## config.mk

```make
export PLATFORM = ihp-sg13g2
export DESIGN_NAME = decoder_driver
export DESIGN_NICKNAME = d
export VERILOG_FILES = /design/src/rtl/decoder_driver_pkg.sv /design/src/rtl/decoder_driver_cmd_fifo.sv /design/src/rtl/decoder_driver.sv
export SDC_FILE = /design/constraint.sdc
export NUM_CORES = 1
export LEC_CHECK = 0
export ABC_CLOCK_PERIOD_IN_PS = 4600
export BUFFER_PORTS_ARGS = -buffer_cell sg13g2_buf_2
export CAP_MARGIN = 10
export CORE_ASPECT_RATIO = 0.7
export CORE_MARGIN = 20
export CORE_UTILIZATION = 40
export DETAILED_ROUTE_END_ITERATION = 8
export MAX_ROUTING_LAYER = Metal4
export PLACE_DENSITY_LB_ADDON = 0.05
export SLEW_MARGIN = 40
export SYNTH_ARGS = -nofsm -noshare
export SYNTH_HDL_FRONTEND = slang
export SYNTH_SLANG_ARGS = --single-unit
```

## constraint.sdc

```tcl
create_clock -name aclk -period 4.6 [get_ports aclk]
set_input_delay 0.92 -clock aclk [delete_from_list [all_inputs] [get_ports aclk]]
set_output_delay 0.92 -clock aclk [all_outputs]
set_load 0.03 [all_outputs]
```

## src/rtl/decoder_driver_pkg.sv

```systemverilog
// Shared definitions for decoder_driver: op codes, FSM states and the packed
// command word {op, flags, check, branch} carried through the command FIFO.
package decoder_driver_pkg;

  localparam int unsigned OP_W     = 2;
  localparam int unsigned FLAGS_W  = 4;
  localparam int unsigned BRANCH_W = 16;

  localparam logic [OP_W-1:0] OP_SET_FLAGS   = 2'd0;
  localparam logic [OP_W-1:0] OP_LOAD_BRANCH = 2'd1;
  localparam logic [OP_W-1:0] OP_STEP        = 2'd2;
  localparam logic [OP_W-1:0] OP_RSVD        = 2'd3;

  typedef enum logic [1:0] {
    ST_IDLE,
    ST_ISSUE,
    ST_WAIT
  } state_e;

  typedef struct packed {
    logic [OP_W-1:0]     op;
    logic [FLAGS_W-1:0]  flags;
    logic [FLAGS_W-1:0]  check;
    logic [BRANCH_W-1:0] branch;
  } cmd_t;

  localparam int unsigned CMD_W = $bits(cmd_t);

  function automatic cmd_t pack_cmd(
    input logic [OP_W-1:0]     op,
    input logic [FLAGS_W-1:0]  flags,
    input logic [FLAGS_W-1:0]  check,
    input logic [BRANCH_W-1:0] branch
  );
    cmd_t c;
    c.op     = op;
    c.flags  = flags;
    c.check  = check;
    c.branch = branch;
    return c;
  endfunction

endpackage

```

## src/rtl/decoder_driver_cmd_fifo.sv

```systemverilog
// cmd_fifo: power-of-two deep synchronous FIFO with registered count.
// A push while full is honoured only when a pop happens in the same cycle.
module cmd_fifo #(
  parameter int unsigned DEPTH = 4,
  parameter int unsigned WIDTH = 8
) (
  input  logic                     clk,
  input  logic                     rst,
  input  logic                     push,
  input  logic [WIDTH-1:0]         din,
  input  logic                     pop,
  output logic [WIDTH-1:0]         dout,
  output logic                     full,
  output logic                     empty,
  output logic [$clog2(DEPTH):0]   count
);

  localparam int unsigned PTR_W = $clog2(DEPTH);
  localparam logic [PTR_W:0] FULL_CNT = (PTR_W + 1)'(DEPTH);

  logic [WIDTH-1:0] mem_q [DEPTH];
  logic [PTR_W-1:0] wr_ptr_q, wr_ptr_d;
  logic [PTR_W-1:0] rd_ptr_q, rd_ptr_d;
  logic [PTR_W:0]   count_q, count_d;
  logic             do_push, do_pop;

  always_comb begin
    do_pop   = pop && (count_q != '0);
    do_push  = push && ((count_q != FULL_CNT) || do_pop);
    wr_ptr_d = wr_ptr_q;
    rd_ptr_d = rd_ptr_q;
    count_d  = count_q;
    if (do_push) wr_ptr_d = wr_ptr_q + PTR_W'(1);
    if (do_pop)  rd_ptr_d = rd_ptr_q + PTR_W'(1);
    case ({do_push, do_pop})
      2'b10:   count_d = count_q + (PTR_W + 1)'(1);
      2'b01:   count_d = count_q - (PTR_W + 1)'(1);
      default: count_d = count_q;
    endcase
  end

  always_ff @(posedge clk or posedge rst) begin
    if (rst) begin
      wr_ptr_q <= '0;
      rd_ptr_q <= '0;
      count_q  <= '0;
    end else begin
      wr_ptr_q <= wr_ptr_d;
      rd_ptr_q <= rd_ptr_d;
      count_q  <= count_d;
    end
  end

  always_ff @(posedge clk) begin
    if (do_push) mem_q[wr_ptr_q] <= din;
  end

  assign dout  = mem_q[rd_ptr_q];
  assign full  = (count_q == FULL_CNT);
  assign empty = (count_q == '0);
  assign count = count_q;

endmodule

```

## src/rtl/decoder_driver.sv

```systemverilog
// decoder_driver: queues commands and drives the decoder rx_* strobe protocol,
// capturing the PC on the ready handshake. Watchdog: DECODER_DRIVER_TIMEOUT_EN.
module decoder_driver
  import decoder_driver_pkg::*;
#(
  parameter int unsigned DEPTH          = 4,
  parameter int unsigned TIMEOUT_CYCLES = 255
) (
  input  logic                aclk,
  input  logic                areset,
  input  logic                enable,
  input  logic                s_valid,
  output logic                s_ready,
  input  logic [OP_W-1:0]     s_op,
  input  logic [FLAGS_W-1:0]  s_flags,
  input  logic [FLAGS_W-1:0]  s_check,
  input  logic [BRANCH_W-1:0] s_branch,
  output logic                tx_enable,
  output logic                tx_write_flags,
  output logic                tx_write_branch,
  output logic                tx_strobe,
  output logic [FLAGS_W-1:0]  tx_input_flags,
  output logic [FLAGS_W-1:0]  tx_check_flags,
  output logic [BRANCH_W-1:0] tx_branch,
  input  logic [BRANCH_W-1:0] rx_program_counter,
  input  logic                rx_ready,
  output logic [BRANCH_W-1:0] pc_out,
  output logic                pc_valid,
  output logic                busy,
  output logic                err_badop,
  output logic                err_timeout
);

  state_e                state_q, state_d;
  logic                  wf_q, wf_d, wb_q, wb_d, st_q, st_d;
  logic [FLAGS_W-1:0]    flags_q, flags_d, check_q, check_d;
  logic [BRANCH_W-1:0]   branch_q, branch_d, pc_q, pc_d;
  logic                  pcv_q, pcv_d, bad_q, bad_d;

  logic                  fifo_push, fifo_pop, fifo_full, fifo_empty;
  logic [CMD_W-1:0]      fifo_dout;
  logic [$clog2(DEPTH):0] fifo_count;
  cmd_t                  head;

  assign fifo_push = s_valid && s_ready;
  assign head      = cmd_t'(fifo_dout);

  cmd_fifo #(
    .DEPTH (DEPTH),
    .WIDTH (CMD_W)
  ) u_cmd_fifo (
    .clk   (aclk),
    .rst   (areset),
    .push  (fifo_push),
    .din   (pack_cmd(s_op, s_flags, s_check, s_branch)),
    .pop   (fifo_pop),
    .dout  (fifo_dout),
    .full  (fifo_full),
    .empty (fifo_empty),
    .count (fifo_count)
  );

`ifdef DECODER_DRIVER_TIMEOUT_EN
  localparam int unsigned TO_W = ($clog2(TIMEOUT_CYCLES + 1) < 8) ? 8 : $clog2(TIMEOUT_CYCLES + 1);
  logic [TO_W-1:0] cnt_q, cnt_d;
  logic            to_q, to_d;
`else
  // The limit only matters to the watchdog build.
  logic unused_timeout_cycles;
  assign unused_timeout_cycles = |TIMEOUT_CYCLES;
`endif

  always_comb begin
    state_d  = state_q;
    fifo_pop = 1'b0;
    wf_d     = 1'b0;
    wb_d     = 1'b0;
    st_d     = 1'b0;
    pcv_d    = 1'b0;
    bad_d    = 1'b0;
    flags_d  = flags_q;
    check_d  = check_q;
    branch_d = branch_q;
    pc_d     = pc_q;
`ifdef DECODER_DRIVER_TIMEOUT_EN
    cnt_d    = cnt_q;
    to_d     = 1'b0;
`endif
    case (state_q)
      ST_IDLE: begin
        if (enable && !fifo_empty) begin
          fifo_pop = 1'b1;
          // Pulse registers are set on the pop edge so they are high during ISSUE.
          case (head.op)
            OP_SET_FLAGS: begin
              flags_d = head.flags;
              check_d = head.check;
              wf_d    = 1'b1;
              state_d = ST_ISSUE;
            end
            OP_LOAD_BRANCH: begin
              branch_d = head.branch;
              wb_d     = 1'b1;
              state_d  = ST_ISSUE;
            end
            OP_STEP: begin
              st_d    = 1'b1;
              state_d = ST_ISSUE;
            end
            default: bad_d = 1'b1;
          endcase
        end
      end
      ST_ISSUE: begin
        state_d = ST_WAIT;
`ifdef DECODER_DRIVER_TIMEOUT_EN
        cnt_d = '0;
`endif
      end
      ST_WAIT: begin
        if (rx_ready) begin
          pc_d    = rx_program_counter;
          pcv_d   = 1'b1;
          state_d = ST_IDLE;
        end
`ifdef DECODER_DRIVER_TIMEOUT_EN
        else if (cnt_q == TO_W'(TIMEOUT_CYCLES - 1)) begin
          to_d    = 1'b1;
          state_d = ST_IDLE;
        end else begin
          cnt_d = cnt_q + TO_W'(1);
        end
`endif
      end
      default: state_d = ST_IDLE;
    endcase
  end

  always_ff @(posedge aclk or posedge areset) begin
    if (areset) begin
      state_q  <= ST_IDLE;
      wf_q     <= 1'b0;
      wb_q     <= 1'b0;
      st_q     <= 1'b0;
      flags_q  <= '0;
      check_q  <= '0;
      branch_q <= '0;
      pc_q     <= '0;
      pcv_q    <= 1'b0;
      bad_q    <= 1'b0;
`ifdef DECODER_DRIVER_TIMEOUT_EN
      cnt_q    <= '0;
      to_q     <= 1'b0;
`endif
    end else begin
      state_q  <= state_d;
      wf_q     <= wf_d;
      wb_q     <= wb_d;
      st_q     <= st_d;
      flags_q  <= flags_d;
      check_q  <= check_d;
      branch_q <= branch_d;
      pc_q     <= pc_d;
      pcv_q    <= pcv_d;
      bad_q    <= bad_d;
`ifdef DECODER_DRIVER_TIMEOUT_EN
      cnt_q    <= cnt_d;
      to_q     <= to_d;
`endif
    end
  end

  assign s_ready         = !fifo_full;
  assign tx_enable       = enable;
  assign tx_write_flags  = wf_q;
  assign tx_write_branch = wb_q;
  assign tx_strobe       = st_q;
  assign tx_input_flags  = flags_q;
  assign tx_check_flags  = check_q;
  assign tx_branch       = branch_q;
  assign pc_out          = pc_q;
  assign pc_valid        = pcv_q;
  assign err_badop       = bad_q;
  assign busy            = (state_q != ST_IDLE) || (fifo_count != '0);
`ifdef DECODER_DRIVER_TIMEOUT_EN
  assign err_timeout     = to_q;
`else
  assign err_timeout     = 1'b0;
`endif

endmodule

```

## ihp-sg13g2_excerpts/config.mk

```make
# From ihp-sg13g2/config.mk (excerpt)
# The design's config.mk overrides what is set with ?=.
export DONT_USE_CELLS += \
sg13g2_lgcp_1 \
sg13g2_sighold \
sg13g2_slgcp_1 \
sg13g2_dfrbp_2
export CORE_MARGIN ?= 17.5
export PLACE_DENSITY ?= 0.65
export MIN_ROUTING_LAYER    ?= Metal2
export MAX_ROUTING_LAYER    ?= Metal5
```

## ihp-sg13g2_excerpts/tech.lef

```lef
# From ihp-sg13g2/lef/sg13g2_tech.lef (excerpt)
LAYER Metal1
  TYPE ROUTING ;
  DIRECTION HORIZONTAL ;
  PITCH 0.42 ;
  WIDTH 0.16 ;
END Metal1
LAYER Metal2
  TYPE ROUTING ;
  DIRECTION VERTICAL ;
  PITCH 0.48 ;
  WIDTH 0.20 ;
END Metal2
LAYER Metal3
  TYPE ROUTING ;
  DIRECTION HORIZONTAL ;
  PITCH 0.42 ;
  WIDTH 0.20 ;
END Metal3
LAYER Metal4
  TYPE ROUTING ;
  DIRECTION VERTICAL ;
  PITCH 0.48 ;
  WIDTH 0.20 ;
END Metal4
LAYER Metal5
  TYPE ROUTING ;
  DIRECTION HORIZONTAL ;
  PITCH 0.42 ;
  WIDTH 0.20 ;
END Metal5
# From ihp-sg13g2/lef/sg13g2_stdcell.lef (excerpt)
SITE CoreSite
  CLASS CORE ;
  SIZE 0.48 BY 3.78 ;
END CoreSite
```

## ihp-sg13g2_excerpts/setRC.tcl

```tcl
# From ihp-sg13g2/setRC.tcl (excerpt)
# kohm/um and pF/um, for estimates until the routed wires are extracted.
set_layer_rc -layer Metal2 -resistance 2.53519E-03 -capacitance 1.69121E-04
set_layer_rc -layer Metal3 -resistance 1.54329E-03 -capacitance 1.82832E-04
set_layer_rc -layer Metal4 -resistance 6.31424E-04 -capacitance 1.66454E-04
set_layer_rc -layer Metal5 -resistance 6.84051E-04 -capacitance 8.57431E-05
set_wire_rc -signal -resistance 2.07259E-03 -capacitance 1.73072E-04
set_wire_rc -clock -resistance 2.48603E-03 -capacitance 1.44812E-04
```

## ihp-sg13g2_excerpts/cells.lib

```liberty
/* Parts of the Liberty data used for synthesis and timing (excerpt, values as in the source). It
   holds, for a selection of cell families, the type with the most total area after synthesis. Some
   cells of the worst setup path after synthesis are included. Some of that path's arcs have their
   delay table, with only the index points near the path's slews and loads. Further tables are
   examples, with their first few index points only. Everything else is left out. */
/* ihp-sg13g2/lib/sg13g2_stdcell_typ_1p20V_25C.lib */
library (sg13g2_stdcell_typ_1p20V_25C) {
  delay_model : table_lookup;
  capacitive_load_unit (1,pf);
  leakage_power_unit : "1pW";
  time_unit : "1ns";
  voltage_unit : "1V";
  nom_temperature : 25;
  nom_voltage : 1.2;
  operating_conditions (sg13g2_stdcell_typ_1p20V_25C) {
    process : 1;
    temperature : 25;
    voltage : 1.2;
  }
  lu_table_template (TIMING_DELAY_7x7ds1) {
    variable_1 : input_net_transition;
    variable_2 : total_output_net_capacitance;
  }
  power_lut_template (passive_POWER_7x1ds1) {
    variable_1 : input_transition_time;
  }
  cell (sg13g2_buf_1) {
    area : 7.2576;
    pin (X) {
      direction : "output";
      function : "A";
      timing () {
        related_pin : "A";
        timing_sense : positive_unate;
        timing_type : combinational;
        cell_rise (TIMING_DELAY_7x7ds1) {
          index_1 ("0.0186, 0.0966, 0.174");
          index_2 ("0.0234, 0.039");
          values ( \
            "0.115315, 0.158891", \
            "0.149228, 0.192875", \
            "0.170779, 0.214343" \
          );
        }
      }
    }
    pin (A) {
      direction : "input";
      capacitance : 0.00226339;
      rise_capacitance : 0.00229273;
      fall_capacitance : 0.00223405;
    }
  }
  cell (sg13g2_buf_8) {
    area : 23.5872;
    cell_leakage_power : 692.69;
    pin (X) {
      direction : "output";
      function : "A";
    }
    pin (A) {
      direction : "input";
      capacitance : 0.00856578;
      rise_capacitance : 0.00870885;
      fall_capacitance : 0.00842272;
    }
  }
  cell (sg13g2_dfrbpq_1) {
    area : 48.9888;
    cell_leakage_power : 510.516;
    pin (Q) {
      direction : "output";
      function : "IQ";
    }
    pin (CLK) {
      direction : "input";
      capacitance : 0.00276968;
      rise_capacitance : 0.00296935;
      fall_capacitance : 0.00253673;
      internal_power () {
        rise_power (passive_POWER_7x1ds1) {
          index_1 ("0.0186, 0.0966");
          values ( \
            "0.0110468, 0.0106605" \
          );
        }
      }
    }
    pin (D) {
      direction : "input";
      capacitance : 0.00141962;
      rise_capacitance : 0.00140953;
      fall_capacitance : 0.00142972;
    }
    pin (RESET_B) {
      direction : "input";
      capacitance : 0.00508666;
      rise_capacitance : 0.00509659;
      fall_capacitance : 0.00507838;
    }
    ff (IQ,IQN) {
      clear : "RESET_B'";
      clocked_on : "CLK";
      next_state : "D";
    }
  }
  cell (sg13g2_mux2_1) {
    area : 18.144;
    cell_leakage_power : 246.339;
    pin (X) {
      direction : "output";
      function : "(!S*A0)+(S*A1)";
    }
    pin (A0) {
      direction : "input";
      capacitance : 0.00278055;
      rise_capacitance : 0.00282301;
      fall_capacitance : 0.00273808;
    }
    pin (A1) {
      direction : "input";
      capacitance : 0.00288461;
      rise_capacitance : 0.0029269;
      fall_capacitance : 0.00284232;
    }
    pin (S) {
      direction : "input";
      capacitance : 0.00505031;
      rise_capacitance : 0.00509659;
      fall_capacitance : 0.00500403;
    }
  }
  cell (sg13g2_xnor2_1) {
    area : 14.5152;
    cell_leakage_power : 194.767;
    pin (Y) {
      direction : "output";
      function : "!(A^B)";
    }
    pin (A) {
      direction : "input";
      capacitance : 0.00562179;
      rise_capacitance : 0.00565498;
      fall_capacitance : 0.0055886;
    }
    pin (B) {
      direction : "input";
      capacitance : 0.00508831;
      rise_capacitance : 0.00510961;
      fall_capacitance : 0.00506701;
    }
  }
}
```

Yosys cells after proc, flatten, opt, wreduce, memory -nomap -nowiden
Memories as Yosys holds them, arrays and structs flattened.
Index checks and enable logic that the tools add are counted.
{"block": "totals", "mem_count": 1, "input_bits": 47, "elab_cells": 71, "register_bits": 54, "out_inout_bits": 49, "ramBits": 104}
{"memory": "u_cmd_fifo.mem_q", "depth": 4, "width": 26, "read_ports": 1, "rd_ports_with_merged_regs": 0, "wr": 1, "line_no": "decoder_driver_cmd_fifo.sv:21", "text": "logic [WIDTH-1:0] mem_q [DEPTH];"}
{"block": "op_classes", "eq_ne": 11, "mux": 23, "add_sub_neg": 4, "n_reduce_logical": 19}
{"cell": "2-to-1 mux 1 bit", "count": 18}
{"cell": "AND reduction 3 bit", "count": 3}
{"cell": "equality test 2 x 1 -> 1 bit, second input constant", "count": 3}
{"cell": "equality test 2 bit, second input constant", "count": 3}
{"cell": "2-to-1 mux 2 bit", "count": 3}
{"cell": "inequality test 2 bit, second input constant", "count": 3}
{"cell": "one-hot mux 2 bit (3 select lines)", "count": 1}
{"cell": "one-hot mux 3 bit (2 select lines)", "count": 1}
{"cell": "adder 2 x 1 -> 2 bit, second input constant", "count": 2}
{"cell": "logical AND 1 bit", "count": 4}
{"cell": "zero test 2 bit", "count": 2}
{"cell": "nonzero test 2 bit", "count": 2}
{"cell": "adder 3 x 1 -> 3 bit, second input constant", "count": 1}
{"cell": "equality test 3 bit, second input constant", "count": 1}
{"cell": "zero test 3 bit", "count": 1}
{"cell": "inequality test 3 bit, second input constant", "count": 1}
{"cell": "nonzero test 3 bit", "count": 1}
{"cell": "OR reduction 3 bit", "count": 1}
{"cell": "subtractor 3 x 1 -> 3 bit, second input constant", "count": 1}
{"cell": "zero test 1 bit", "count": 2}
{"cell": "logical OR 1 bit", "count": 2}
{"cell": "AND reduction 2 bit", "count": 1}

Logic depth before layout (Yosys ltp)
{"block": "depth", "depth_word": 10, "depth_mapped": 7, "ltp_nobuf": 4}

Modules after synthesis
Synthesis repeated with hierarchy kept, for this count alone.
{"block": "hier_totals", "hier_cells": 422, "area_unflattened_um2": 12679.0}
{"mod": "cmd_fifo", "cells_per_inst": 304, "area_per_inst_um2": 9375.0, "n_inst": 1, "seq_area_each_um2": 5437.8}
{"mod": "decoder_driver", "cells_per_inst": 118, "area_per_inst_um2": 3304.0, "n_inst": 1, "seq_area_each_um2": 2302.5}

Worst setup path after synthesis
Ideal clock, no wire load.
{"block": "synth_path", "path_kind": "input-to-output", "startpoint": "input port enable", "endpoint": "output port tx_enable", "required_ps": 3680, "path_buffers": 1, "cell_stages": 1, "arrival_ps": 1046, "path_slack_ps": 2634, "cell_sequence": "buf_1"}
{"item": "start: declaration", "line_no": "decoder_driver.sv:11", "text": "input logic enable,"}
{"item": "end: declaration", "line_no": "decoder_driver.sv:18", "text": "output logic tx_enable,"}
No word-level cell between the ends.

Worst setup path in the final report
{"block": "layout_path", "startpoint": "input port s_valid", "endpoint": "memory u_cmd_fifo.mem_q[1][23] (netlist bit)"}
{"block": "layout_between", "elab_chain_len": 4}
{"item": "start: declaration", "line_no": "decoder_driver.sv:12", "text": "input logic s_valid,"}
{"item": "logical AND 1 bit", "line_no": "decoder_driver.sv:45", "text": "assign fifo_push = s_valid && s_ready;"}
{"item": "logical AND 1 bit", "line_no": "decoder_driver_cmd_fifo.sv:29", "text": "do_push = push && ((count_q != FULL_CNT) || do_pop);"}
{"item": "2-to-1 mux 1 bit", "line_no": "decoder_driver_cmd_fifo.sv:55", "text": "if (do_push) mem_q[wr_ptr_q] <= din;"}
{"item": "2-to-1 mux 1 bit (implied by the code)", "line_no": "decoder_driver_cmd_fifo.sv:55"}
{"item": "end: declaration", "line_no": "decoder_driver_cmd_fifo.sv:21"}
Every way passes these cells.

The excerpt's cells in the synthesized netlist
{"cell": "dfrbpq_1", "count": 158, "area_um2": 7740.2}
{"cell": "mux2_1", "count": 147, "area_um2": 2667.2}
{"cell": "buf_8", "count": 12, "area_um2": 283.0}
{"cell": "xnor2_1", "count": 6, "area_um2": 87.1}
{"cell": "buf_1", "count": 7, "area_um2": 50.8}
{"cell": "other types (20)", "count": 75, "area_um2": 1476.9}
{"cell": "all cells", "count": 405, "area_um2": 12305.2}

Slew, load and delay along the worst setup path after synthesis
Ideal clock, no wire load.
{"block": "synth_launch", "path_kind": "input-to-output", "port_arrival_ns": 0.9200}
{"cell": "buf_1", "arc": "A->X", "edges": "rise->rise", "input_transition_ns": 0.0000, "fanout": 1, "output_load_pF": 0.0300, "cell_delay_ns": 0.1257}
{"block": "synth_capture", "arrival_ns": 1.0457, "required_ns": 3.6800, "path_slack_ns": 2.6343}

==> results by group <==
CTS
  • Clock Tree Buf Depth: 3
  • Clock Root Buffer: buf_8
  • Worst-Skew Late Latency: 0.37 ns
  • # hold bufs at CTS: 0
  • Post-CTS Setup Bufs: 0
  • Clock sink count: 158
  • H-tree depth: 5
  • CTS buffer count: 49
  • Clk pin slew, worst setup/hold paths: 0.02 ns
  • # resized after CTS: 0
  • CTS tree: built

Finish
  • Post-route insts no fill: 659
  • Filler cells: 1,590
  • Share of cells above drive strength 1: 22.31%
  • Inserted Diodes: 0
  • Layout area overhead: 23.74%
  • Final #Nets: 706

Placed design
  • Pre-CTS worst setup slack: 2.083 ns
  • DP Cell Count: 608
  • PortBufs: 94
  • GPL Wtd Cong: 0.6025
  • Post-DP HPWL: 15.66 mm

Power and ir drop
  • Pleak: 1.046 uW
  • Peak supply drop: 2505 uV
  • Pwr per Cell Area: 398.0 nW/um2

Logic synthesis
  • Post-synthesis register bit count: 158
  • Seq/Total Area, Yosys: 62.90%
  • Main synth FF type: dfrbpq_1
  • Synth area leaders: dfrbpq_1, mux2_1, mux4_1
  • Post-Syn Area per Cell: 30.38 um2
  • Post-synth top area cell: dfrbpq_1
  • Synth cell types: 25
  • Mapped cell area: 12,310 um2
  • Synth top area share: 62.90%
  • Yosys warning count: 1
  • Synth Instances: 405

Critical path
  • Arrival time worst endpoint: 2.38 ns
  • Crit-path leading delay family: buffers and inverters
  • Largest fanout on the critical path: 8
  • Most used cell, CP: buf_1
  • WS Path Type: primary input to register
  • WP data required: 4.84 ns
  • Crit path capture type: register
  • Cells along the critical path: buf_2 > inv_1 > a21oi_2 > nand3_1 > buf_1 > buf_1 > mux2_1
  • CP startpoint kind: primary input
  • Critical path's slowest cell: nand3_1
  • Slowest cell delay on critical path: 0.44 ns
  • CP bufs+invs: 4

Route
  • Vias: 3,735
  • Post-route DRC: 0
  • Via/cell ratio: 5.668
  • First DRT Iteration DRCs: 109
  • Post-Route WL: 21.08 mm
  • WL Metal4: 10 um
  • Average wire per standard cell: 31.98 um
  • Initial DRT Pass Iterations: 3
  • Post-route ant nets: 0
  • Metal3 wire len: 10.38 mm
  • Wire length on Metal2: 10.69 mm

STA
  • Fin crit share: 46.47%
  • Final Critical Period: 2.137 ns
  • Final setup TNS: 0 ns
  • Final setup violation count: 0
  • Max Clk Rate: 467.8 MHz
  • Min Hold Slack: 0.3088 ns
  • Max-fanout violation count: 1
  • Fin worst setup slack: 2.463 ns
  • Final hold vios: 0
  • Relative slew slack: 80.58%
  • Fin. max-slew vios: 0
  • Worst Skew: 0.005403 ns
  • Worst-Margin Slew: 0.4870 ns
  • RSZ-0062 raised after global routing: false

Run
  • Max Cap Viol: 0

Global routing
  • Grt total ovfl: 0
  • Largest net degree at the start of global routing: 17
  • First-pass GRT wire length: 31.82 mm
  • Vias in the first global route: 4,340
  • Tot GR Track Use: 8.636%
  • Initial antenna violation count: 0

Floorplanning
  • FP Rows: 38
  • Die width: 249.6 um
  • Chip Height: 186.7 um
  • Tap cell count: 0
  • Core Footprint: 30,060 um2
  • I/O pins: 96
  • Die area: 46,620 um2
  • Starting Density: 40.93%

Worst hold path
  • Hold Path Class: register to register

Run status
  • Failing checks: max-fanout violations
  • Outcome: complete, but fails checks
worst register-to-register path, stage by stage, from the launching register on:
cell and delay [ns]:
dfrbpq_1 0.27, nor2_1 0.11, a21oi_2 0.17, nand3_1 0.44
buf_1 0.30, buf_1 0.28, mux2_1 0.19
where the power goes:
part	switching (uW)	internal, uW
Sequential	257	2810
Combinational	629	878
Clock	455	1030
layer usage:
layer	track usage, %	vias to the layer above	share of wire (%)
Metal4	0	0	0.047
Metal5	-	-	0
Metal1	-	2036	-
Metal3	11.28	4	49
Metal2	13.80	1695	51
per-stage QoR:
stage	power [uW]	utilization, %	cell area [um2]
floorplan	4244	-	13050
detailed placement	4618	45.61	13710
finish	6061	50.65	15230
CTS	6125	50.65	15230
global placement	4610	45.61	13710
global route	6323	50.65	15230
layout make-up:
class                   count  area [um2]  share of cell area (%)
flip-flops and latches    158        7740                   50.83
multi-input cells         211        4079                   26.79
clock buffers              49        1504                   9.879
repair buffers            127        1092                   7.174
tie cells                 105       762.0                   5.005
inverters                   7       38.10                  0.2502
clock inverters             2       10.89                 0.07150
synthesized netlist by cell type, types with 2 or more instances:
master	instances
nor3_1	2
nand3b_1	4
nand3_1	3
and3_1	3
nand2_1	5
buf_1	7
xnor2_1	6
buf_4	5
inv_1	7
a21oi_1	4
nor2_1	4
dfrbpq_1	158
mux2_1	147
mux4_1	26
buf_2	3
buf_8	12
placed cells by master (no fill, tap or decap):
cell      count
nand2_1       5
tielo         1
a21oi_2       1
xnor2_1       6
nor4_2        1
mux2_1      147
buf_2        94
buf_1        33
buf_8        33
nand3b_1      4
tiehi       104
nor3_1        2
a22oi_1       1
inv_1         9
and3_1        3
mux4_1       26
nor3_2        1
nand3_1       3
dfrbpq_1    158
and2_1        1
buf_16       16
nor2_1        4
a21oi_1       4
nor2_2        1
and4_1        1
final timing paths:
kind / start / end / slack, ns / cells past startpoint
hold reg to reg: u_cmd_fifo.wr_ptr_q[1] / u_cmd_fifo.wr_ptr_q[1] / 0.31 / 1
setup reg to reg: u_cmd_fifo.count[0] / u_cmd_fifo.mem_q[1][23] / 2.72 / 6
setup / recovery: s_valid / u_cmd_fifo.mem_q[1][23] / 2.46 / 7
hold / removal: u_cmd_fifo.wr_ptr_q[1] / u_cmd_fifo.wr_ptr_q[1] / 0.31 / 1
max in group asynchronous: areset / u_cmd_fifo.rd_ptr_q[1] / 3.02 / 5
min in group asynchronous: areset / tx_input_flags[0] / 0.89 / 2
cells by family after synthesis:
kind of cell / Yosys count / share of synthesized area [%]
and+or+nand+nor: 26 / 2.212
other: 2 / 0.1180
AOI/OAI and AO/OA: 6 / 0.5010
buffers and inverters: 34 / 3.834
muxes: 173 / 29.73
DFF: 158 / 62.90
xor gates and xnor gates: 6 / 0.7078
sequential cells by signal, summed over array words and instances (netlist names):
name,count
u_cmd_fifo.mem_q,104
pc_out,16
tx_branch,16
tx_check_flags,4
tx_input_flags,4
u_cmd_fifo.count,3
state_q,2
u_cmd_fifo.rd_ptr_q,2
u_cmd_fifo.wr_ptr_q,2
err_badop,1
pc_valid,1
tx_strobe,1
tx_write_branch,1
tx_write_flags,1
(Power assumes the default switching activity.)
